The PDK used here is ASAP7 with modified .lib files: the timing, capacitance and power values were changed, while the .lef, .gds and wire RC files are unchanged. All results below are for the modified .lib, and differ from what the original PDK gives.

$ cat config.mk
export PLATFORM = asap7
export DESIGN_NAME = dcache_axi_bridge
export DESIGN_NICKNAME = d
export VERILOG_FILES = /design/src/rtl/dcache_axi_pkg.sv /design/src/rtl/dcache_axi_bridge.sv
export SDC_FILE = /design/constraint.sdc
export NUM_CORES = 1
export LEC_CHECK = 0
export ABC_AREA = 1
export BUFFER_PORTS_ARGS = -buffer_cell BUFx2_ASAP7_75t_R
export CORE_UTILIZATION = 35
export CORNER = WC
export CTS_BUF_LIST = BUFx4_ASAP7_75t_R BUFx8_ASAP7_75t_R BUFx16f_ASAP7_75t_R
export DETAILED_ROUTE_END_ITERATION = 10
export GPL_ROUTABILITY_DRIVEN = 0
export PLACE_DENSITY = 0.79
export SETUP_SLACK_MARGIN = 2.0
export SYNTH_ARGS = -nofsm -noshare
export SYNTH_HDL_FRONTEND = slang
export SYNTH_SLANG_ARGS = --single-unit
export WC_NLDM_LIB_FILES = /design/modified/asap7sc7p5t_AO_RVT_SS_nldm_211120.lib /design/modified/asap7sc7p5t_INVBUF_RVT_SS_nldm_220122.lib /design/modified/asap7sc7p5t_OA_RVT_SS_nldm_211120.lib /design/modified/asap7sc7p5t_SIMPLE_RVT_SS_nldm_211120.lib /design/modified/asap7sc7p5t_SEQ_RVT_SS_nldm_220123.lib
$ cat constraint.sdc
# times in ps, capacitances in fF
create_clock -name clk -period 426 [get_ports clk]
set_clock_uncertainty 5 [all_clocks]
set_input_delay 85.2 -clock clk [delete_from_list [all_inputs] [get_ports clk]]
set_output_delay 85.2 -clock clk [all_outputs]
set_load 5 [all_outputs]
$ cat src/rtl/dcache_axi_pkg.sv
// Shared types and constants for the data-cache to AXI3 bridge.
// Holds the bridge FSM encoding and the fixed AXI burst attributes.
package dcache_axi_pkg;

  typedef enum logic [2:0] {
    ST_IDLE = 3'd0,
    ST_AR   = 3'd1,
    ST_R    = 3'd2,
    ST_AW   = 3'd3,
    ST_W    = 3'd4,
    ST_B    = 3'd5
  } bridge_state_t;

  localparam logic [1:0] AXI_BURST_INCR = 2'b01;
  localparam logic [2:0] AXI_SIZE_WORD  = 3'd2;

  // Byte-offset width of a cache line: word index bits plus the two byte bits.
  function automatic int unsigned line_off_bits(input int unsigned line_words);
    return $clog2(line_words) + 2;
  endfunction

endpackage

$ cat src/rtl/dcache_axi_bridge.sv
// Converts word-at-a-time cache refill/write-back requests into AXI3 INCR
// line bursts and hands per-word accept/complete pulses back to the cache.
module dcache_axi_bridge
  import dcache_axi_pkg::*;
#(
  parameter int unsigned LINE_WORDS = 8,
  parameter logic [3:0]  AXI_ID     = 4'd1
) (
  input  logic        clk,
  input  logic        reset,
  input  logic        mem_req,
  input  logic        mem_wen,
  input  logic [31:0] mem_addr,
  input  logic [31:0] mem_wdata,
  input  logic        wlast,
  output logic [31:0] mem_rdata,
  output logic        mem_addr_ok,
  output logic        mem_data_ok,
  output logic [3:0]  arid,
  output logic [31:0] araddr,
  output logic [7:0]  arlen,
  output logic [2:0]  arsize,
  output logic [1:0]  arburst,
  output logic        arvalid,
  input  logic        arready,
  input  logic [31:0] rdata,
  input  logic        rlast,
  input  logic        rvalid,
  output logic        rready,
  output logic [3:0]  awid,
  output logic [31:0] awaddr,
  output logic [7:0]  awlen,
  output logic [2:0]  awsize,
  output logic [1:0]  awburst,
  output logic        awvalid,
  input  logic        awready,
  output logic [3:0]  wid,
  output logic [31:0] wdata,
  output logic [3:0]  wstrb,
  output logic        axi_wlast,
  output logic        wvalid,
  input  logic        wready,
  input  logic        bvalid,
  output logic        bready,
  output logic        proto_err
);

  localparam int unsigned    CNT_W     = $clog2(LINE_WORDS);
  localparam logic [CNT_W-1:0] LAST_BEAT = CNT_W'(LINE_WORDS - 1);
  localparam logic [CNT_W-1:0] CNT_ONE   = CNT_W'(1'b1);
  localparam logic [7:0]     BURST_LEN = 8'(LINE_WORDS - 1);
  localparam logic [31:0]    LINE_MASK = ~((32'd1 << line_off_bits(LINE_WORDS)) - 32'd1);

  bridge_state_t    state_r, next_s;
  logic [CNT_W-1:0] cnt_r;
  logic [31:0]      addr_r;
  logic             proto_err_r;
  logic             addr_ld_s, cnt_inc_s, ok_s, perr_set_s, last_beat_s;
  logic             arvalid_s, awvalid_s, rready_s, wvalid_s, bready_s;

  assign last_beat_s = (state_r == ST_W) && (cnt_r == LAST_BEAT);
  // The cache's own wlast is only cross-checked, never forwarded to AXI.
  assign perr_set_s  = wvalid_s & wready & (wlast != last_beat_s);

  // State, beat counter, latched line address and sticky protocol error.
  always_ff @(posedge clk) begin
    if (!reset) begin
      state_r     <= ST_IDLE;
      cnt_r       <= {CNT_W{1'b0}};
      addr_r      <= 32'd0;
      proto_err_r <= 1'b0;
    end else begin
      state_r <= next_s;
      if (addr_ld_s) begin
        addr_r <= mem_addr & LINE_MASK;
        cnt_r  <= {CNT_W{1'b0}};
      end else if (cnt_inc_s) begin
        cnt_r <= cnt_r + CNT_ONE;
      end
      if (perr_set_s) begin
        proto_err_r <= 1'b1;
      end
    end
  end

  // Next-state decode and per-state AXI handshake signals.
  always_comb begin
    next_s    = state_r;
    addr_ld_s = 1'b0;
    cnt_inc_s = 1'b0;
    ok_s      = 1'b0;
    arvalid_s = 1'b0;
    awvalid_s = 1'b0;
    rready_s  = 1'b0;
    wvalid_s  = 1'b0;
    bready_s  = 1'b0;
    case (state_r)
      ST_IDLE: begin
        if (mem_req) begin
          addr_ld_s = 1'b1;
          next_s    = mem_wen ? ST_AW : ST_AR;
        end else begin
          next_s = ST_IDLE;
        end
      end
      ST_AR: begin
        arvalid_s = 1'b1;
        next_s    = arready ? ST_R : ST_AR;
      end
      ST_R: begin
        rready_s = 1'b1;
        if (rvalid) begin
          ok_s      = 1'b1;
          cnt_inc_s = 1'b1;
          next_s    = rlast ? ST_IDLE : ST_R;
        end else begin
          next_s = ST_R;
        end
      end
      ST_AW: begin
        awvalid_s = 1'b1;
        next_s    = awready ? ST_W : ST_AW;
      end
      ST_W: begin
        wvalid_s = mem_req & mem_wen;
        if (wvalid_s && wready) begin
          cnt_inc_s = 1'b1;
          // Final word is acknowledged only once the write response arrives.
          if (last_beat_s) begin
            next_s = ST_B;
          end else begin
            ok_s   = 1'b1;
            next_s = ST_W;
          end
        end else begin
          next_s = ST_W;
        end
      end
      ST_B: begin
        bready_s = 1'b1;
        if (bvalid) begin
          ok_s   = 1'b1;
          next_s = ST_IDLE;
        end else begin
          next_s = ST_B;
        end
      end
      default: begin
        next_s = ST_IDLE;
      end
    endcase
  end

  assign mem_rdata   = rdata;
  assign mem_addr_ok = ok_s;
  assign mem_data_ok = ok_s;
  assign arid        = AXI_ID;
  assign araddr      = addr_r;
  assign arlen       = BURST_LEN;
  assign arsize      = AXI_SIZE_WORD;
  assign arburst     = AXI_BURST_INCR;
  assign arvalid     = arvalid_s;
  assign rready      = rready_s;
  assign awid        = AXI_ID;
  assign awaddr      = addr_r;
  assign awlen       = BURST_LEN;
  assign awsize      = AXI_SIZE_WORD;
  assign awburst     = AXI_BURST_INCR;
  assign awvalid     = awvalid_s;
  assign wid         = AXI_ID;
  assign wdata       = mem_wdata;
  assign wstrb       = 4'hF;
  assign axi_wlast   = last_beat_s;
  assign wvalid      = wvalid_s;
  assign bready      = bready_s;
  assign proto_err   = proto_err_r;

endmodule

$ cat asap7_excerpts/config.mk
# Some lines of asap7/config.mk
# The design's config.mk overrides what is set with ?=.
export DONT_USE_CELLS          = *x1p*_ASAP7* *xp*_ASAP7*
export DONT_USE_CELLS          += SDF* ICG*
export IO_PLACER_H             ?= M4
export IO_PLACER_V             ?= M5
export PLACE_DENSITY ?= 0.60
export MIN_ROUTING_LAYER       ?= M2
export MIN_CLK_ROUTING_LAYER   ?= M4
export MAX_ROUTING_LAYER       ?= M7
$ cat asap7_excerpts/tech.lef
# Some lines of asap7/lef/asap7_tech_1x_201209.lef
LAYER M2
  TYPE ROUTING ;
  DIRECTION HORIZONTAL ;
  WIDTH 0.018 ;
  PITCH 0.045 0.036 ;
END M2
LAYER M3
  TYPE ROUTING ;
  DIRECTION VERTICAL ;
  PITCH 0.036 ;
  WIDTH 0.018 ;
END M3
LAYER M4
  TYPE ROUTING ;
  DIRECTION HORIZONTAL ;
  PITCH 0.048 ;
  WIDTH 0.024 ;
END M4
LAYER M5
  TYPE ROUTING ;
  DIRECTION VERTICAL ;
  PITCH 0.048 ;
  WIDTH 0.024 ;
END M5
LAYER M6
  TYPE ROUTING ;
  DIRECTION HORIZONTAL ;
  PITCH 0.064 ;
  WIDTH 0.032 ;
END M6
LAYER M7
  TYPE ROUTING ;
  DIRECTION VERTICAL ;
  PITCH 0.064 ;
  WIDTH 0.032 ;
  TYPE ROUTING ;
  DIRECTION VERTICAL ;
END M7
# Some lines of asap7/lef/asap7sc7p5t_28_R_1x_220121a.lef
SITE asap7sc7p5t
  CLASS CORE ;
  SIZE 0.054 BY 0.270 ;
END asap7sc7p5t
$ cat asap7_excerpts/setRC.tcl
# Some lines of asap7/setRC.tcl
# Resistance in kohm and capacitance in fF, per um of wire. Final timing uses extracted values instead.
set_layer_rc -layer M2 -resistance 4.62311E-02 -capacitance 1.84542E-01
set_layer_rc -layer M3 -resistance 3.63251E-02 -capacitance 1.53955E-01
set_layer_rc -layer M4 -resistance 2.03083E-02 -capacitance 1.89434E-01
set_layer_rc -layer M5 -resistance 1.93005E-02 -capacitance 1.71593E-01
set_layer_rc -layer M6 -resistance 1.18619E-02 -capacitance 1.76146E-01
set_layer_rc -layer M7 -resistance 1.25311E-02 -capacitance 1.47030E-01
set_wire_rc -signal -resistance 3.23151E-02 -capacitance 1.73323E-01
set_wire_rc -clock -resistance 5.13971E-02 -capacitance 1.44549E-01
$ cat asap7_excerpts/modified/cells.lib
/* modified .lib: these are not the original PDK's values */
/* Excerpt of the modified library that the flow read. It holds, for a selection of cell families,
   the type with the most total area after synthesis of run 1. Some cells of the worst setup path
   after synthesis of run 1 are included. Some of that path's arcs have their delay table, with only
   the index points near the path's slews and loads. The other tables are samples, cut to their
   first index points. Units and nominal conditions, the same in each file, are given once.
   Everything else is left out. */
/* /design/modified/asap7sc7p5t_AO_RVT_SS_nldm_211120.lib (modified) */
library (asap7sc7p5t_AO_RVT_SS_nldm_211120) {
  delay_model : table_lookup;
  capacitive_load_unit (1,ff);
  leakage_power_unit : "1pW";
  time_unit : "1ps";
  voltage_unit : "1V";
  nom_voltage : 0.63;
  lu_table_template (delay_template_7x7_x1) {
    variable_1 : input_net_transition;
    variable_2 : total_output_net_capacitance;
  }
  cell (AO21x1_ASAP7_75t_R) {
    area : 0.08748;
    pin (Y) {
      direction : output;
      function : "(A1 * A2) + (B)";
      timing () {
        related_pin : "A2";
        timing_sense : positive_unate;
        timing_type : combinational;
        cell_fall (delay_template_7x7_x1) {
          index_1 ("40, 80");
          index_2 ("0.72, 1.44");
          values ( \
            "55.7557, 62.3014", \
            "67.1311, 74.2048" \
          );
        }
      }
    }
    pin (A1) {
      direction : input;
      capacitance : 0.40646;
    }
    pin (A2) {
      direction : input;
      capacitance : 0.417319;
    }
    pin (B) {
      direction : input;
      capacitance : 0.418021;
    }
  }
  cell (AOI21x1_ASAP7_75t_R) {
    area : 0.11664;
    leakage_power () {
      value : 2459.93;
    }
    pin (Y) {
      direction : output;
      function : "(!A1 * !B) + (!A2 * !B)";
    }
    pin (A1) {
      direction : input;
      capacitance : 0.813265;
    }
    pin (A2) {
      direction : input;
      capacitance : 0.699428;
    }
    pin (B) {
      direction : input;
      capacitance : 0.842417;
    }
  }
}
/* /design/modified/asap7sc7p5t_INVBUF_RVT_SS_nldm_220122.lib (modified) */
library (asap7sc7p5t_INVBUF_RVT_SS_nldm_211120) {
  lu_table_template (delay_template_7x7_x1) {
    variable_1 : input_net_transition;
    variable_2 : total_output_net_capacitance;
  }
  power_lut_template (power_template_7x7_x1) {
    variable_1 : input_transition_time;
    variable_2 : total_output_net_capacitance;
  }
  cell (BUFx2_ASAP7_75t_R) {
    area : 0.0729;
    leakage_power () {
      value : 2979.72;
    }
    pin (Y) {
      direction : output;
      function : "A";
      timing () {
        related_pin : "A";
        timing_sense : positive_unate;
        timing_type : combinational;
        cell_fall (delay_template_7x7_x1) {
          index_1 ("5, 10, 20");
          index_2 ("1.44, 2.88, 5.76");
          values ( \
            "26.8595, 31.3672, 39.0298", \
            "28.4619, 32.9552, 40.6286", \
            "31.9696, 36.4788, 44.142" \
          );
        }
      }
      internal_power () {
        related_pin : "A";
        rise_power (power_template_7x7_x1) {
          index_1 ("5, 10");
          index_2 ("1.44, 2.88, 5.76");
          values ( \
            "0.135565, 0.141739, 0.146571", \
            "0.133691, 0.139658, 0.144542" \
          );
        }
      }
    }
    pin (A) {
      direction : input;
      capacitance : 0.339355;
    }
  }
  cell (INVx1_ASAP7_75t_R) {
    area : 0.04374;
    leakage_power () {
      value : 926.377;
    }
    pin (Y) {
      direction : output;
      function : "!A";
    }
    pin (A) {
      direction : input;
      capacitance : 0.399349;
    }
  }
  cell (INVx2_ASAP7_75t_R) {
    area : 0.05832;
    pin (Y) {
      direction : output;
      function : "!A";
      timing () {
        related_pin : "A";
        timing_sense : negative_unate;
        timing_type : combinational;
        cell_fall (delay_template_7x7_x1) {
          index_1 ("80, 160");
          index_2 ("1.44, 2.88, 5.76, 11.52");
          values ( \
            "21.9133, 29.6694, 41.1412, 57.7999", \
            "29.4889, 40.1736, 56.3019, 79.9409" \
          );
        }
      }
    }
    pin (A) {
      direction : input;
      capacitance : 0.765458;
    }
  }
}
/* /design/modified/asap7sc7p5t_OA_RVT_SS_nldm_211120.lib (modified) */
library (asap7sc7p5t_OA_RVT_SS_nldm_211120) {
  lu_table_template (delay_template_7x7_x1) {
    variable_1 : input_net_transition;
    variable_2 : total_output_net_capacitance;
  }
  power_lut_template (power_template_7x7_x1) {
    variable_1 : input_transition_time;
    variable_2 : total_output_net_capacitance;
  }
  cell (OAI21x1_ASAP7_75t_R) {
    area : 0.11664;
    leakage_power () {
      value : 2520.16;
    }
    pin (Y) {
      direction : output;
      function : "(!A1 * !A2) + (!B)";
      timing () {
        related_pin : "A1";
        timing_sense : negative_unate;
        timing_type : combinational;
        cell_rise (delay_template_7x7_x1) {
          index_1 ("5, 10, 20");
          index_2 ("0.72, 1.44");
          values ( \
            "14.8099, 19.3925", \
            "16.1924, 20.7534", \
            "19.1574, 23.7298" \
          );
        }
      }
      internal_power () {
        related_pin : "B";
        when : "(!A1 * A2)";
        rise_power (power_template_7x7_x1) {
          index_1 ("5, 10, 20");
          index_2 ("0.72, 1.44");
          values ( \
            "0.317582, 0.321555", \
            "0.311937, 0.315902", \
            "0.304324, 0.309665" \
          );
        }
      }
    }
    pin (A1) {
      direction : input;
      capacitance : 0.678638;
    }
    pin (A2) {
      direction : input;
      capacitance : 0.577082;
    }
    pin (B) {
      direction : input;
      capacitance : 0.77059;
    }
  }
}
/* /design/modified/asap7sc7p5t_SIMPLE_RVT_SS_nldm_211120.lib (modified) */
library (asap7sc7p5t_SIMPLE_RVT_SS_nldm_211120) {
  lu_table_template (delay_template_7x7_x1) {
    variable_1 : input_net_transition;
    variable_2 : total_output_net_capacitance;
  }
  cell (AND3x4_ASAP7_75t_R) {
    area : 0.20412;
    leakage_power () {
      value : 6319.5;
    }
    pin (Y) {
      direction : output;
      function : "(A * B * C)";
      timing () {
        related_pin : "A";
        timing_sense : positive_unate;
        timing_type : combinational;
        cell_rise (delay_template_7x7_x1) {
          index_1 ("5, 10");
          index_2 ("2.88, 5.76, 11.52");
          values ( \
            "61.3192, 72.3369, 90.8225", \
            "63.5396, 74.59, 93.179" \
          );
        }
      }
    }
    pin (A) {
      direction : input;
      capacitance : 0.864575;
    }
    pin (B) {
      direction : input;
      capacitance : 0.825505;
    }
    pin (C) {
      direction : input;
      capacitance : 0.855136;
    }
  }
  cell (NAND2x2_ASAP7_75t_R) {
    area : 0.1458;
    leakage_power () {
      value : 3630.83;
    }
    pin (Y) {
      direction : output;
      function : "(!A) + (!B)";
    }
    pin (A) {
      direction : input;
      capacitance : 1.23594;
    }
    pin (B) {
      direction : input;
      capacitance : 1.31856;
    }
  }
  cell (NAND3x2_ASAP7_75t_R) {
    area : 0.2916;
    pin (Y) {
      direction : output;
      function : "(!A) + (!B) + (!C)";
      timing () {
        related_pin : "A";
        timing_sense : negative_unate;
        timing_type : combinational;
        cell_rise (delay_template_7x7_x1) {
          index_1 ("40, 80, 160");
          index_2 ("1.44, 2.88, 5.76, 11.52");
          values ( \
            "38.0567, 46.883, 61.0575, 89.1824", \
            "50.6703, 62.4524, 81.3708, 110.576", \
            "68.791, 84.2791, 110.425, 150.215" \
          );
        }
      }
    }
    pin (A) {
      direction : input;
      capacitance : 1.7024;
    }
    pin (B) {
      direction : input;
      capacitance : 1.6624;
    }
    pin (C) {
      direction : input;
      capacitance : 1.52233;
    }
  }
  cell (NOR2x1_ASAP7_75t_R) {
    area : 0.08748;
    leakage_power () {
      value : 3286.65;
    }
    pin (Y) {
      direction : output;
      function : "(!A * !B)";
    }
    pin (A) {
      direction : input;
      capacitance : 0.629937;
    }
    pin (B) {
      direction : input;
      capacitance : 0.640288;
    }
  }
  cell (NOR3x2_ASAP7_75t_R) {
    area : 0.2916;
    pin (Y) {
      direction : output;
      function : "(!A * !B * !C)";
      timing () {
        related_pin : "A";
        timing_sense : negative_unate;
        timing_type : combinational;
        cell_fall (delay_template_7x7_x1) {
          index_1 ("40, 80, 160");
          index_2 ("1.44, 2.88");
          values ( \
            "32.9416, 40.1718", \
            "44.5813, 54.511", \
            "61.8618, 74.9419" \
          );
        }
      }
    }
    pin (A) {
      direction : input;
      capacitance : 1.6773;
    }
    pin (B) {
      direction : input;
      capacitance : 1.63265;
    }
    pin (C) {
      direction : input;
      capacitance : 1.50094;
    }
  }
  cell (OR3x1_ASAP7_75t_R) {
    area : 0.08748;
    leakage_power () {
      value : 2824.09;
    }
    pin (Y) {
      direction : output;
      function : "(A) + (B) + (C)";
      timing () {
        related_pin : "A";
        timing_sense : positive_unate;
        timing_type : combinational;
        cell_rise (delay_template_7x7_x1) {
          index_1 ("5, 10");
          index_2 ("0.72, 1.44");
          values ( \
            "19.2508, 24.1277", \
            "20.996, 25.8969" \
          );
        }
      }
    }
    pin (A) {
      direction : input;
      capacitance : 0.483278;
    }
    pin (B) {
      direction : input;
      capacitance : 0.449595;
    }
    pin (C) {
      direction : input;
      capacitance : 0.450053;
    }
  }
  cell (TIEHIx1_ASAP7_75t_R) {
    area : 0.04374;
    leakage_power () {
      value : 2.69716;
    }
    pin (H) {
      direction : output;
      function : "1";
    }
  }
  cell (XOR2x2_ASAP7_75t_R) {
    area : 0.16038;
    leakage_power () {
      value : 4476.48;
    }
    pin (Y) {
      direction : output;
      function : "(A * !B) + (!A * B)";
      timing () {
        related_pin : "A";
        timing_sense : positive_unate;
        timing_type : combinational;
        when : "!B";
        cell_rise (delay_template_7x7_x1) {
          index_1 ("5, 10");
          index_2 ("1.44, 2.88, 5.76");
          values ( \
            "55.3982, 65.6377, 83.2802", \
            "57.8409, 68.0585, 85.6886" \
          );
        }
      }
    }
    pin (A) {
      direction : input;
      capacitance : 0.737112;
    }
    pin (B) {
      direction : input;
      capacitance : 0.784006;
    }
  }
}
/* /design/modified/asap7sc7p5t_SEQ_RVT_SS_nldm_220123.lib (modified) */
library (asap7sc7p5t_SEQ_RVT_SS_nldm_220123) {
  lu_table_template (delay_template_7x7) {
    variable_1 : input_net_transition;
    variable_2 : total_output_net_capacitance;
  }
  power_lut_template (passive_power_template_7x1) {
    variable_1 : input_transition_time;
  }
  cell (DFFHQNx1_ASAP7_75t_R) {
    area : 0.2916;
    leakage_power () {
      value : 3872.34;
    }
    pin (QN) {
      direction : output;
      function : "IQN";
      timing () {
        related_pin : "CLK";
        timing_sense : non_unate;
        timing_type : rising_edge;
        cell_rise (delay_template_7x7) {
          index_1 ("5, 10");
          index_2 ("2.88, 5.76, 11.52");
          values ( \
            "140.694, 174.05, 234.088", \
            "143.55, 176.9, 236.943" \
          );
        }
      }
    }
    pin (CLK) {
      direction : input;
      capacitance : 0.361777;
      internal_power () {
        when : "(!D * !QN)";
        fall_power (passive_power_template_7x1) {
          index_1 ("5, 10, 20");
          values ( \
            "0.537049, 0.534547, 0.529671" \
          );
        }
      }
    }
    pin (D) {
      direction : input;
      capacitance : 0.425028;
    }
    ff (IQN,IQNN) {
      clocked_on : "CLK";
      next_state : "!D";
    }
  }
}
The following results are with the modified .lib, not the original.
---- After elaboration in Yosys (flattened, before gate mapping) ----
Cells that the tools add are included.
storage, ports and cells
  logic and storage cells ................. 44
  bits in latches ......................... 0
  memories ................................ 0
  bits in read-only memories .............. 0
  bits in writable memories ............... 0
  input port bits ......................... 107
  flip-flop bits (word level) ............. 34
  output and inout port bits .............. 179
operators by class
  multiplexer cells ....................... 24
  bitwise gates (word level) .............. 4
  reductions and logical operators ........ 4
  magnitude comparators ................... 0
  $mul .................................... 0
  divide/modulo/power cells ............... 0
  $add $sub $neg .......................... 1
  shift-type cells ........................ 0
  equal/unequal tests ..................... 7
operators with widths
  cell                   number
  $pmux W3 S6            1
  $mux W1                13
  $mux W2                5
  $eq A3 B3 Y1 const B   3
  $mux W3                3
  $eq A3 B2 Y1 const B   2
  $add A3 B1 Y3 const B  1
  $and A1 B1 Y1          3
  $eq A3 B1 Y1 const B   1
  $logic_not A3 Y1       1
  $pmux W1 S3            1
  $logic_and A1 B1 Y1    2
  $pmux W1 S2            1
  $reduce_or A2 Y1       1
  $ne A1 B1 Y1           1
  $not A1 Y1             1

---- Longest topological paths before layout ----
Gate-level depths: netlist of run 1.
  depth in word-level cells ............... 5
  gate-level depth with buffers ........... 8
  depth with buffers taken out ............ 8

---- Worst setup path before layout of run 1 ----
OpenSTA, ideal clock, no wires.
  path type ............................... reg-to-output
  start point ............................. register state_r[2]
  end point ............................... output mem_data_ok
  path buffers ............................ 2
  arrival ................................. 412.7 ps
  data required time ...................... 335.8 ps
  path slack .............................. -76.9 ps
  stages on the path, launching flop included .. 7
  path through ............................ DFFHQNx1 -> INVx2 -> NAND3x2 -> NOR3x2 -> AO21x1 -> BUFx6f -> BUFx2
between the ends
  word-level cells in the longest chain between the ends .. 5
  elaborated cells between the ends (all ways) .. 7
  those cells by class .................... eq/ne: 3; mux: 3; reduce/logical: 1
RTL lines
  what                      RTL line                                          source
  start: declaration        dcache_axi_bridge.sv:54                           bridge_state_t state_r, next_s;
  start signal: assignment  dcache_axi_bridge.sv:73                           state_r <= next_s;
  $eq A3 B3 Y1              dcache_axi_bridge.sv:61, dcache_axi_bridge.sv:97
  $logic_and A1 B1 Y1       dcache_axi_bridge.sv:61                           assign last_beat_s = (state_r == ST_W) && (cnt_r == LAST_BEAT);
  $mux W1                   dcache_axi_bridge.sv:129                          if (last_beat_s) begin
  $mux W1                   dcache_axi_bridge.sv:126                          if (wvalid_s && wready) begin
  $pmux W1 S3 *             dcache_axi_bridge.sv:97                           case (state_r)
  end: declaration          dcache_axi_bridge.sv:18                           output logic mem_data_ok,
Every way passes the cells marked *; elsewhere a longest branch is shown, timed or not.

---- Worst setup path after layout of run 1 ----
  start point ............................. register state_r[2]
  end point ............................... output mem_addr_ok
between the ends
  word-level cells in the longest chain between the ends .. 5
  elaborated cells between the ends (all ways) .. 7
  those cells by class .................... eq/ne: 3; mux: 3; reduce/logical: 1
RTL lines
  what                 RTL line                                          source
  $eq A3 B3 Y1         dcache_axi_bridge.sv:61, dcache_axi_bridge.sv:97
  $logic_and A1 B1 Y1  dcache_axi_bridge.sv:61
  $mux W1              dcache_axi_bridge.sv:129
  $mux W1              dcache_axi_bridge.sv:126
  $pmux W1 S3 *        dcache_axi_bridge.sv:97
  end: declaration     dcache_axi_bridge.sv:17                           output logic mem_addr_ok,
Marks and branches as above.

---- The excerpt's cells in the synthesized netlist of run 1 ----
cells by type
  cell              number  area (um^2)
  BUFx2             145     10.570
  DFFHQNx1          34      9.914
  OAI21x1           43      5.016
  AOI21x1           27      3.149
  INVx1             49      2.143
  OR3x1             6       0.525
  NOR2x1            5       0.437
  XOR2x2            2       0.321
  INVx2             5       0.292
  NAND2x2           2       0.292
  NAND3x2           1       0.292
  NOR3x2            1       0.292
  AND3x4            1       0.204
  AO21x1            1       0.087
  TIEHIx1           1       0.044
  other types (14)  28      3.805
  total             351     37.383

---- Worst setup path after synthesis of run 1, arc by arc ----
OpenSTA, ideal clock, no wires.
start of the path
  path type ............................... reg-to-output
  clock arrival at the launching flip-flop .. 0.0 ps
arc by arc
  cell      timing arc  transitions   input slew (ps)  load capacitance (fF)  arc delay (ps)
  DFFHQNx1  CLK -> QN   rise -> rise  0.0              3.08                   140.2
  INVx2     A -> Y      rise -> fall  97.3             4.67                   39.7
  NAND3x2   A -> Y      fall -> rise  42.9             3.75                   52.4
  NOR3x2    A -> Y      rise -> fall  68.3             2.34                   46.9
  AO21x1    A2 -> Y     fall -> fall  56.0             0.75                   60.6
  BUFx6f    A -> Y      fall -> fall  24.6             5.34                   32.3
  BUFx2     A -> Y      fall -> fall  16.0             5.00                   40.7
at the end point
  arrival ................................. 412.7 ps
  data required time ...................... 335.8 ps
  path slack .............................. -76.9 ps

The following results are with the modified .lib, not the original.
==> results of run 1 <==
-- layer usage --
metal | vias up | track usage (%) | wire, um
M5 | 44 | 2.952 | 73
M4 | 132 | 4.126 | 120
M1 | 921 | - | -
M6 | 0 | 0.9151 | 7
M3 | 196 | 9.275 | 268
M2 | 1064 | 9.234 | 214
M7 | - | 0 | 0
-- registers in the layout, indices dropped and copies added, names as in the netlist --
| name | cells |
|---|---|
| araddr | 27 |
| cnt_r | 3 |
| state_r | 3 |
| proto_err | 1 |
-- power breakdown --
part	switching (W)	internal, W
sequential	0.00000411	0.000102
clock	0.0000232	0.0000181
combinational	0.0000637	0.0000340
total	0.0000910	0.000154
-- cell usage after synthesis, drive strengths merged --
| library cell | instances |
|---|---|
| TIELO | 1 |
| NOR3 | 3 |
| OR3 | 6 |
| AO21 | 1 |
| BUF | 157 |
| NOR2 | 6 |
| TIEHI | 1 |
| AND3 | 1 |
| NAND3 | 1 |
| XOR2 | 2 |
| OAI21 | 43 |
| AOI21 | 27 |
| NAND2 | 4 |
| OR4 | 2 |
| OR2 | 1 |
| OAI22 | 2 |
| AND2 | 2 |
| INV | 56 |
| OA211 | 1 |
| DFFHQN | 34 |
-- cells by family (layout without fill, tap and decap cells) --
| group | count (synthesis) | in the layout |
|---|---|---|
| AOI/OAI and AO/OA | 74 | 74 |
| xor gates and xnor gates | 2 | 2 |
| buffers and inverters | 213 | 187 |
| DFF | 34 | 34 |
| other | 2 | 52 |
| and+or+nand+nor | 26 | 26 |
-- layout by cell type (no fill, tap or decap), types with 2 or more instances in the layout --
cell,n
BUFx6f,27
BUFx4,5
TIELOx1,35
NAND2x2,3
BUFx2,92
OAI22x1,2
INVx5,2
INVx3,3
OAI21x1,43
INVx1,48
BUFx3,2
NOR2x1,4
BUFx12f,2
AOI21x1,27
OR4x1,2
XOR2x2,2
NOR2x2,2
NOR3x1,2
TIEHIx1,17
INVx2,6
DFFHQNx1,34
OR3x1,6
-- cell type report --
type                       instances  share of cell area, %
tap                               74                  5.215
clock buffer                       5                  1.233
multi-input combinational        102                  29.74
inverter                          56                  6.378
timing repair buffer             123                  27.41
tie                               52                  5.497
sequential                        34                  23.96
clock inverter                     3                 0.5638
-- tightest hold or removal path, cell delays in order --
cell	delay [ps]
BUFx2	22
OAI21x1	15
AOI21x1	16
-- metrics by stage --
stage          setup TNS, ps  setup slack (ps)  hold slack, ps
4_1_cts               -502.8            -97.41           23.64
6_report              -523.2            -102.3           25.10
3_3_place_gp          -36.39            -18.25           112.3
2_1_floorplan         -118.2            -76.94           85.07
5_1_grt               -656.0            -117.8           24.11
3_5_place_dp          -49.51            -25.13           113.0
-- timing repair --
action	4_1_cts	5_1_grt
setup buffers	5	3
hold endpoints to repair	0	0
resized for setup	21	3
pin swaps	8	5
setup endpoints to repair	12	8
-- path summary, 6_finish.rpt --
kind	from	end	slack (ps)	cells past startpoint
max reg2reg	state_r[2]	cnt_r[0]	-9	8
min	mem_addr[9]	araddr[9]	25	3
max	state_r[2]	mem_addr_ok	-102	6
min reg2reg	proto_err	proto_err	114	3
==> flow_summary.ini, run 1 <==
[run_status]
status = complete, but fails checks
violations = negative setup slack

[flow_run]
cap_violations = 0

[layout]
fin_util_pct = 40.37
final_area_um2 = 41.38
area_growth_pct = 10.69
nets = 481
finalNonFillerCells = 449
nFillCells = 513
drive_gt1_share_pct = 40.80
antenna_cells = 0
multiInputGateArea_um2 = 12.31
register_area_um2 = 9.914

[placement]
hpwlAfterDp_um = 570.3
place_area_um2 = 38.88
dp_cells = 435
io_buffers = 100

[synth]
synth.ff_latch_count = 34
synth_cells = 351
ys_top_cells_by_area = BUFx2, DFFHQNx1, OAI21x1
synth_xor_area_share_pct = 0.8580
synth_top_area_share_pct = 28.28
seq_area_frac_synth_pct = 26.52
yosysUniqueCellTypes = 29
synth-compound-area-share_pct = 23.17
synth_simple_gate_area_share_pct = 8.580
syn_area_um2 = 37.38
yosys.area_share.adder_pct = 0
yosys_warnings = 1
yosys.area.top_type = BUFx2
synth_comb_area_leader = buffers and inverters
avgSynthCellArea_um2 = 0.1065

[routing]
vias_per_cell = 5.249
drtAntennaViolNets = 0
wire_per_inst_um = 1.526
finalWirelength_um = 685
drt-pass1-iter-count = 2
drc = 0
first_iter_violations = 14
vias = 2357

[clock_tree]
clock-sinks = 34
clockBufferDepth = 2
cts_hold_buf = 0
clockRootBuffer = BUFx4
htree_levels = 2
clk_pin_slew_ps = 31
cts_tree = done
worstSkewPairLatency_ps = 73
cts_made_buffers = 5

[global_routing]
grt_usage_pct = 5.236
grt_max_degree = 29
grt_pass1_vias = 2454
overflow = 0
grt_first_pass_wirelength_mm = 1.054

[critical_path]
cp_slowest_stage_delay_ps = 140
crit_buf_inv = 3
crit_chain = INVx2 > BUFx6f > OR4x1 > OAI21x1 > AO21x1 > BUFx3
worstSetupPathType = flip-flop to primary output
path_delay_family = flip-flops
slowest_stage = DFFHQNx1
cp-start-kind = flip-flop
crit_required_ps = 336
cp.arrival_ps = 438
end_kind = primary output
cp_max_fo = 3

[power_and_ir_drop]
p_leak_nw = 830.1
power_w = 0.0002459
power_density_nw_per_um2 = 5944
ir_drop_mv = 1.710

[timing]
worst_pin_slew_ps = 81.47
slew_violations = 0
setup_ws_ps = -102.3
fin_crit_sh_pct = 124.0
fin_crit_ps = 528.3
hold_viol = 0
slew_headroom_pct = 74.54
rsz0062_at_grt = yes
setup_viol = 9
timing.fmax_mhz = 1893

[die]
chipWidth_um = 12.33
core_region_area_um2 = 102.5
die_h_um = 12.33
start_util_pct = 36.47
ios = 286
die-area_um2 = 152.1
num_rows = 37

[hold_path]
hold_path_class = input port to flip-flop
Power figures use the tool's default switching activity.
==> inputs of run 2 (changes only) <==
Settings changed: GPL_TIMING_DRIVEN set to 0.
The following results are with the modified .lib, not the original.
==> run 2 against run 1 <==
Compared with the run above: the run still ends with negative setup slack unresolved; sequential share of layout area decreased by 6.7 points; worst setup slack worse by 12 ps; clock power fell by 2%.
==> flow_summary.ini, run 2 (same netlist as run 1, synthesis figures left out) <==
[layout]
antenna_cells = 0
nFillCells = 572
area_growth_pct = 53.71
drive_gt1_share_pct = 62.14
fin_util_pct = 56.06
layout_common_cells = BUFx2, INVx1, OAI21x1
mostFrequentLayoutCell = BUFx2
final_area_um2 = 57.46
nets = 695
largest_register_ff_count = 27

[die]
num_rows = 37
start_util_pct = 36.47
core_region_area_um2 = 102.5
chipWidth_um = 12.33
die-area_um2 = 152.1
die_h_um = 12.33
ios = 286

[placement]
dpl_worst_slack_ps = -127.1
io_buffers = 163
place_area_um2 = 53.61
hpwlAfterDp_um = 872.7

[timing]
worst_pin_slew_ps = 84.23
hold_viol = 0
setup_ws_ps = -114.7
fin_crit_ps = 540.7
timing.fmax_mhz = 1849
slew_headroom_pct = 73.68
setup_viol = 8
final.setup.tns_ps = -472.3
rsz0062_at_grt = yes
fin_crit_sh_pct = 126.9
slew_violations = 0
timing.hold.ws_ps = 25.28

[power_and_ir_drop]
power.internal_w = 0.0001790
ir_drop_mv = 2.037
clockPowerShare_pct = 13.9
power_density_nw_per_um2 = 5048
p_sw_share_pct = 37.83
p_leak_nw = 1292
p_switching_w = 0.0001097
p_comb_share_pct = 49.4
pwr-share-seq_pct = 36.6

[routing]
wl_m3_um = 378
finalWirelength_um = 981
drtAntennaViolNets = 0
first_iter_violations = 33
wire_per_inst_um = 1.480
dr_wl_m4_um = 170
drc = 0
drt-pass1-iter-count = 2
vias_per_cell = 4.890
vias = 3242
drt-m2-wl_um = 297

[global_routing]
grt_pass1_vias = 3364
overflow = 0
grt_usage_pct = 7.244
grt_max_degree = 12
grt_first_pass_wirelength_mm = 1.454

[clock_tree]
clockBufferDepth = 2
cts_tree = done
clock-sinks = 34
htree_levels = 2
clk_pin_slew_ps = 30
clockRootBuffer = BUFx4
cts_made_buffers = 5
worstSkewPairLatency_ps = 72

[run_status]
violations = negative setup slack
status = complete, but fails checks

[critical_path]
crit_start = state_r[2]
end_kind = primary output
cp.arrival_ps = 451
cp_max_fo = 5
cp-start-kind = flip-flop
r2r-start = state_r[2]
crit_required_ps = 336
worstSetupPathType = flip-flop to primary output

[hold_path]
min-delay-start = mem_addr[24]
hold_path_class = input port to flip-flop

[flow_run]
cap_violations = 0
## run 2: cell count changes in the layout (fill, tap and decap cells not counted)
cell and delta:
BUFx2 +208, BUFx12f +1, BUFx3 +2, INVx3 -1
INVx1 +1, INVx4 +1, INVx5 -1, BUFx12 +1
BUFx6f +2
## run 2: area by class of cell
cell class / instances / area [um^2] / area share [%]
repair buffers: 181 / 15.02 / 26.14
plain buffers: 156 / 12.45 / 21.67
multi-input cells: 102 / 12.31 / 21.42
flip-flops and latches: 34 / 9.914 / 17.25
inverters: 56 / 2.595 / 4.517
tie cells: 52 / 2.274 / 3.958
well taps: 74 / 2.158 / 3.755
clock buffers: 5 / 0.5103 / 0.8881
clock inverters: 3 / 0.2333 / 0.4060
## run 2: critical path, stage by stage (launching register included)
cell      delay [ps]
DFFHQNx1         142
INVx2             28
BUFx6f            31
OR4x1             67
OAI21x1           15
AO21x1            41
BUFx3             29
BUFx6f            25
## run 2: path summary, 6_finish.rpt
check / slack [ps] / to / cells past startpoint
setup / recovery: -115 / mem_data_ok / 7
setup reg to reg: 0.9 / cnt_r[0] / 7
hold reg to reg: 113 / proto_err / 3
hold / removal: 25 / araddr[24] / 3
## run 2: metal layers
metal | share of wire, % | vias up | track usage, %
M5 | 14 | 0 | 5.167
M3 | 39 | 317 | 12.54
M2 | 30 | 1433 | 13.05
M1 | - | 1349 | -
M7 | 0 | - | 0
M4 | 17 | 143 | 5.554
M6 | 0 | 0 | 0
## run 2: repair_timing
action,in CTS,in global routing
pin swaps,8,11
hold buffers,0,0
endpoints found under the setup margin,8,9
setup buffers,11,8
gates resized for setup,22,0
## run 2: per-stage QoR
stage / instances / total power, W
3_5_place_dp: 638 / 0.0002503
6_report: 663 / 0.0002901
3_3_place_gp: 638 / 0.0002491
4_1_cts: 656 / 0.0002907
5_1_grt: 663 / 0.0003004
2_1_floorplan: 401 / 0.0002175
## run 2: power groups by stage
stage,Combinational (W),Clock (W),Sequential (W)
4_1_cts,0.000143,0.0000418,0.000106
6_report,0.000143,0.0000404,0.000106
2_1_floorplan,0.000108,0,0.000109
3_5_place_dp,0.000141,0,0.000110
5_1_grt,0.000149,0.0000443,0.000107
3_3_place_gp,0.000139,0,0.000110
==> inputs of run 3 (changes only) <==
Settings changed: ABC_AREA 1 to unset.
The following results are with the modified .lib, not the original.
==> run 3 against run 2 <==
Compared with the run above: the run still ends with negative setup slack unresolved; global-route usage is 0.46 points higher; fmax down 5.2%; clock-buffer cell count did not move; via count up 0.68%; critical path type unchanged; critical endpoint unchanged.
==> flow_summary.ini, run 3 <==
[critical_path]
crit_start = state_r[1]
worst-path-stages = 6
r2r_cells = 12
worstSetupPathType = flip-flop to primary output
cp.arrival_ps = 480
cp_common_cell = BUFx6f
cp_max_fo = 3
cp_slowest_stage_delay_ps = 123
crit_buf_inv = 3
slowest_stage = DFFHQNx1
end_kind = primary output
path_delay_family = simple AND/OR/NAND/NOR gates
crit_required_ps = 336
cp-start-kind = flip-flop
crit_chain = BUFx6f > AND2x4 > AND5x2 > AO221x1 > BUFx6f > BUFx12f
r2r-start = state_r[1]

[power_and_ir_drop]
power.internal_w = 0.0002027
p_switching_w = 0.0001148
pwr-share-seq_pct = 34.1
p_sw_share_pct = 36.01
clockPowerShare_pct = 12.6
p_comb_share_pct = 53.3
ir_drop_mv = 1.802
power_density_nw_per_um2 = 5479
p_leak_nw = 1302
power_w = 0.0003188

[run_status]
violations = negative setup slack
status = complete, but fails checks

[clock_tree]
cts_made_buffers = 5
htree_levels = 2
worstSkewPairLatency_ps = 72
clk_pin_slew_ps = 30
cts_tree = done
clockRootBuffer = BUFx4
clock-sinks = 34
clockBufferDepth = 2

[routing]
first_iter_violations = 25
finalWirelength_mm = 1.006
vias_per_cell = 5.014
wl_m3_um = 384
drc = 0
wire_per_inst_um = 1.545
drt-m2-wl_um = 337
vias = 3264
dr_wl_m4_um = 146
drtAntennaViolNets = 0
drt-pass1-iter-count = 3

[synth]
yosysMostFrequentCell = BUFx2
syn_area_um2 = 36.29
synth_cells = 366
yosys_warnings = 1
synthArstFlopShare_pct = 0
seq_area_frac_synth_pct = 27.32
synth_commonest_cells = BUFx2, INVx1, DFFHQNx1, NAND2x1, OA211x2
synthFlopType = DFFHQNx1
synth.ff_latch_count = 34
avgSynthCellArea_um2 = 0.09915
yosysUniqueCellTypes = 31
yosys.area.top_type = BUFx2
ys_top_cells_by_area = BUFx2, DFFHQNx1, OA211x2
synth_top_area_share_pct = 37.36

[layout]
largest_register_ff_count = 27
area_growth_pct = 60.34
drive_gt1_share_pct = 74.35
mostFrequentLayoutCell = BUFx2
nets = 683
layout_common_cells = BUFx2, INVx1, TIELOx1
antenna_cells = 0

[die]
num_rows = 37
start_util_pct = 35.78
ios = 286
die-area_um2 = 148.4
chipWidth_um = 12.18
core_region_area_um2 = 101.4
die_h_um = 12.18

[global_routing]
grt_max_degree = 12
grt_pass1_vias = 3417
grt_usage_pct = 7.707
grt_first_pass_wirelength_mm = 1.507
overflow = 0

[timing]
fin_crit_ps = 570.2
timing.fmax_mhz = 1754
setup_viol = 39
fin_crit_sh_pct = 133.8
hold_viol = 0
setup_ws_ps = -144.2
slew_headroom_pct = 76.89
worst_pin_slew_ps = 73.95
rsz0062_at_grt = yes
slew_violations = 0

[hold_path]
hold_path_class = input port to flip-flop
hold_depth = 2
min-delay-start = mem_addr[24]

[placement]
dpl_worst_slack_ps = -106.1
hpwlAfterDp_um = 871.6
io_buffers = 164

[flow_run]
cap_violations = 0
==> run 3: cell count changes after synthesis, moves of 6 or more <==
| cell | before | now |
|---|---|---|
| AND2x2 | 1 | 7 |
| AOI21x1 | 27 | 1 |
| BUFx2 | 145 | 186 |
| INVx1 | 49 | 38 |
| NAND2x1 | 2 | 32 |
| OA211x2 | 1 | 29 |
| OAI21x1 | 43 | 0 |
==> run 3: final timing paths <==
check                              endpoint  slack [ps]
worst max-delay path            mem_data_ok        -144
worst max register to register   araddr[10]         -64
worst min register to register    proto_err         138
worst min-delay path             araddr[24]          39
==> run 3: cell type report <==
type	instances	area, um^2
inverter	39	1.793
timing repair buffer	184	16.26
sequential	34	9.914
fill	563	43.23
buffer	157	12.16
tie	52	2.274
clock inverter	3	0.2333
clock buffer	5	0.5103
tap	74	2.158
multi-input combinational	103	12.89
==> run 3: cell families after synthesis <==
logic type      Yosys count  share of synthesized area, %
simple gates             59                         14.79
other cells               2                        0.2411
xor+xnor                  1                        0.4419
flops                    34                         27.32
buf+inv                 227                         42.91
compound gates           43                         14.30
==> run 3: repair_timing <==
action,4_1_cts,5_1_grt
cloned,1,2
setup endpoints to repair,39,41
setup buffers,6,12
hold buffers,0,0
pin swaps,21,35
resized for setup,38,38
==> run 3: routing by layer <==
layer / GRT usage [%] / share of wire [%] / vias up
M1: - / - / 1345
M2: 14.81 / 33 / 1446
M3: 12.91 / 38 / 327
M4: 4.865 / 15 / 146
M5: 6.108 / 14 / 0
M6: 0 / 0 / 0
M7: 0 / 0 / -
==> run 3: worst reg2reg max path, stage delays in order, from the launching register on <==
cell and delay [ps]:
DFFHQNx1 123, BUFx6f 32, BUFx6f 22, BUFx12f 20, BUFx6f 20, NAND2x2 18, OR3x1 54, BUFx6f 35
BUFx12f 27, BUFx12f 26, BUFx6f 25, NAND2x2 15, OA211x2 42
==> run 3: power by group through the flow <==
stage	logic, W	registers, W	clock network [W]
CTS	0.000160	0.000107	0.0000418
global placement	0.000148	0.000110	0
global route	0.000177	0.000109	0.0000438
floorplan	0.000116	0.000110	0
finish	0.000170	0.000109	0.0000402
detailed placement	0.000149	0.000110	0
==> run 3: stage by stage <==
| step | instance area, um^2 | utilization, % | setup TNS, ps | cells | hold WS (ps) |
|---|---|---|---|---|---|
| final | 58.19 | 57.37 | -1864 | 651 | 39.04 |
| after global routing | 58.19 | 57.37 | -2570 | 651 | 32.90 |
| after CTS | 56.29 | 55.51 | -1128 | 667 | 61.11 |
| after detailed placement | 53.16 | 52.42 | -1061 | 654 | 150.9 |
| after global placement | 53.16 | 52.42 | -1059 | 654 | 150.6 |
| after floorplan | 39.05 | - | -320.6 | 416 | 126.6 |
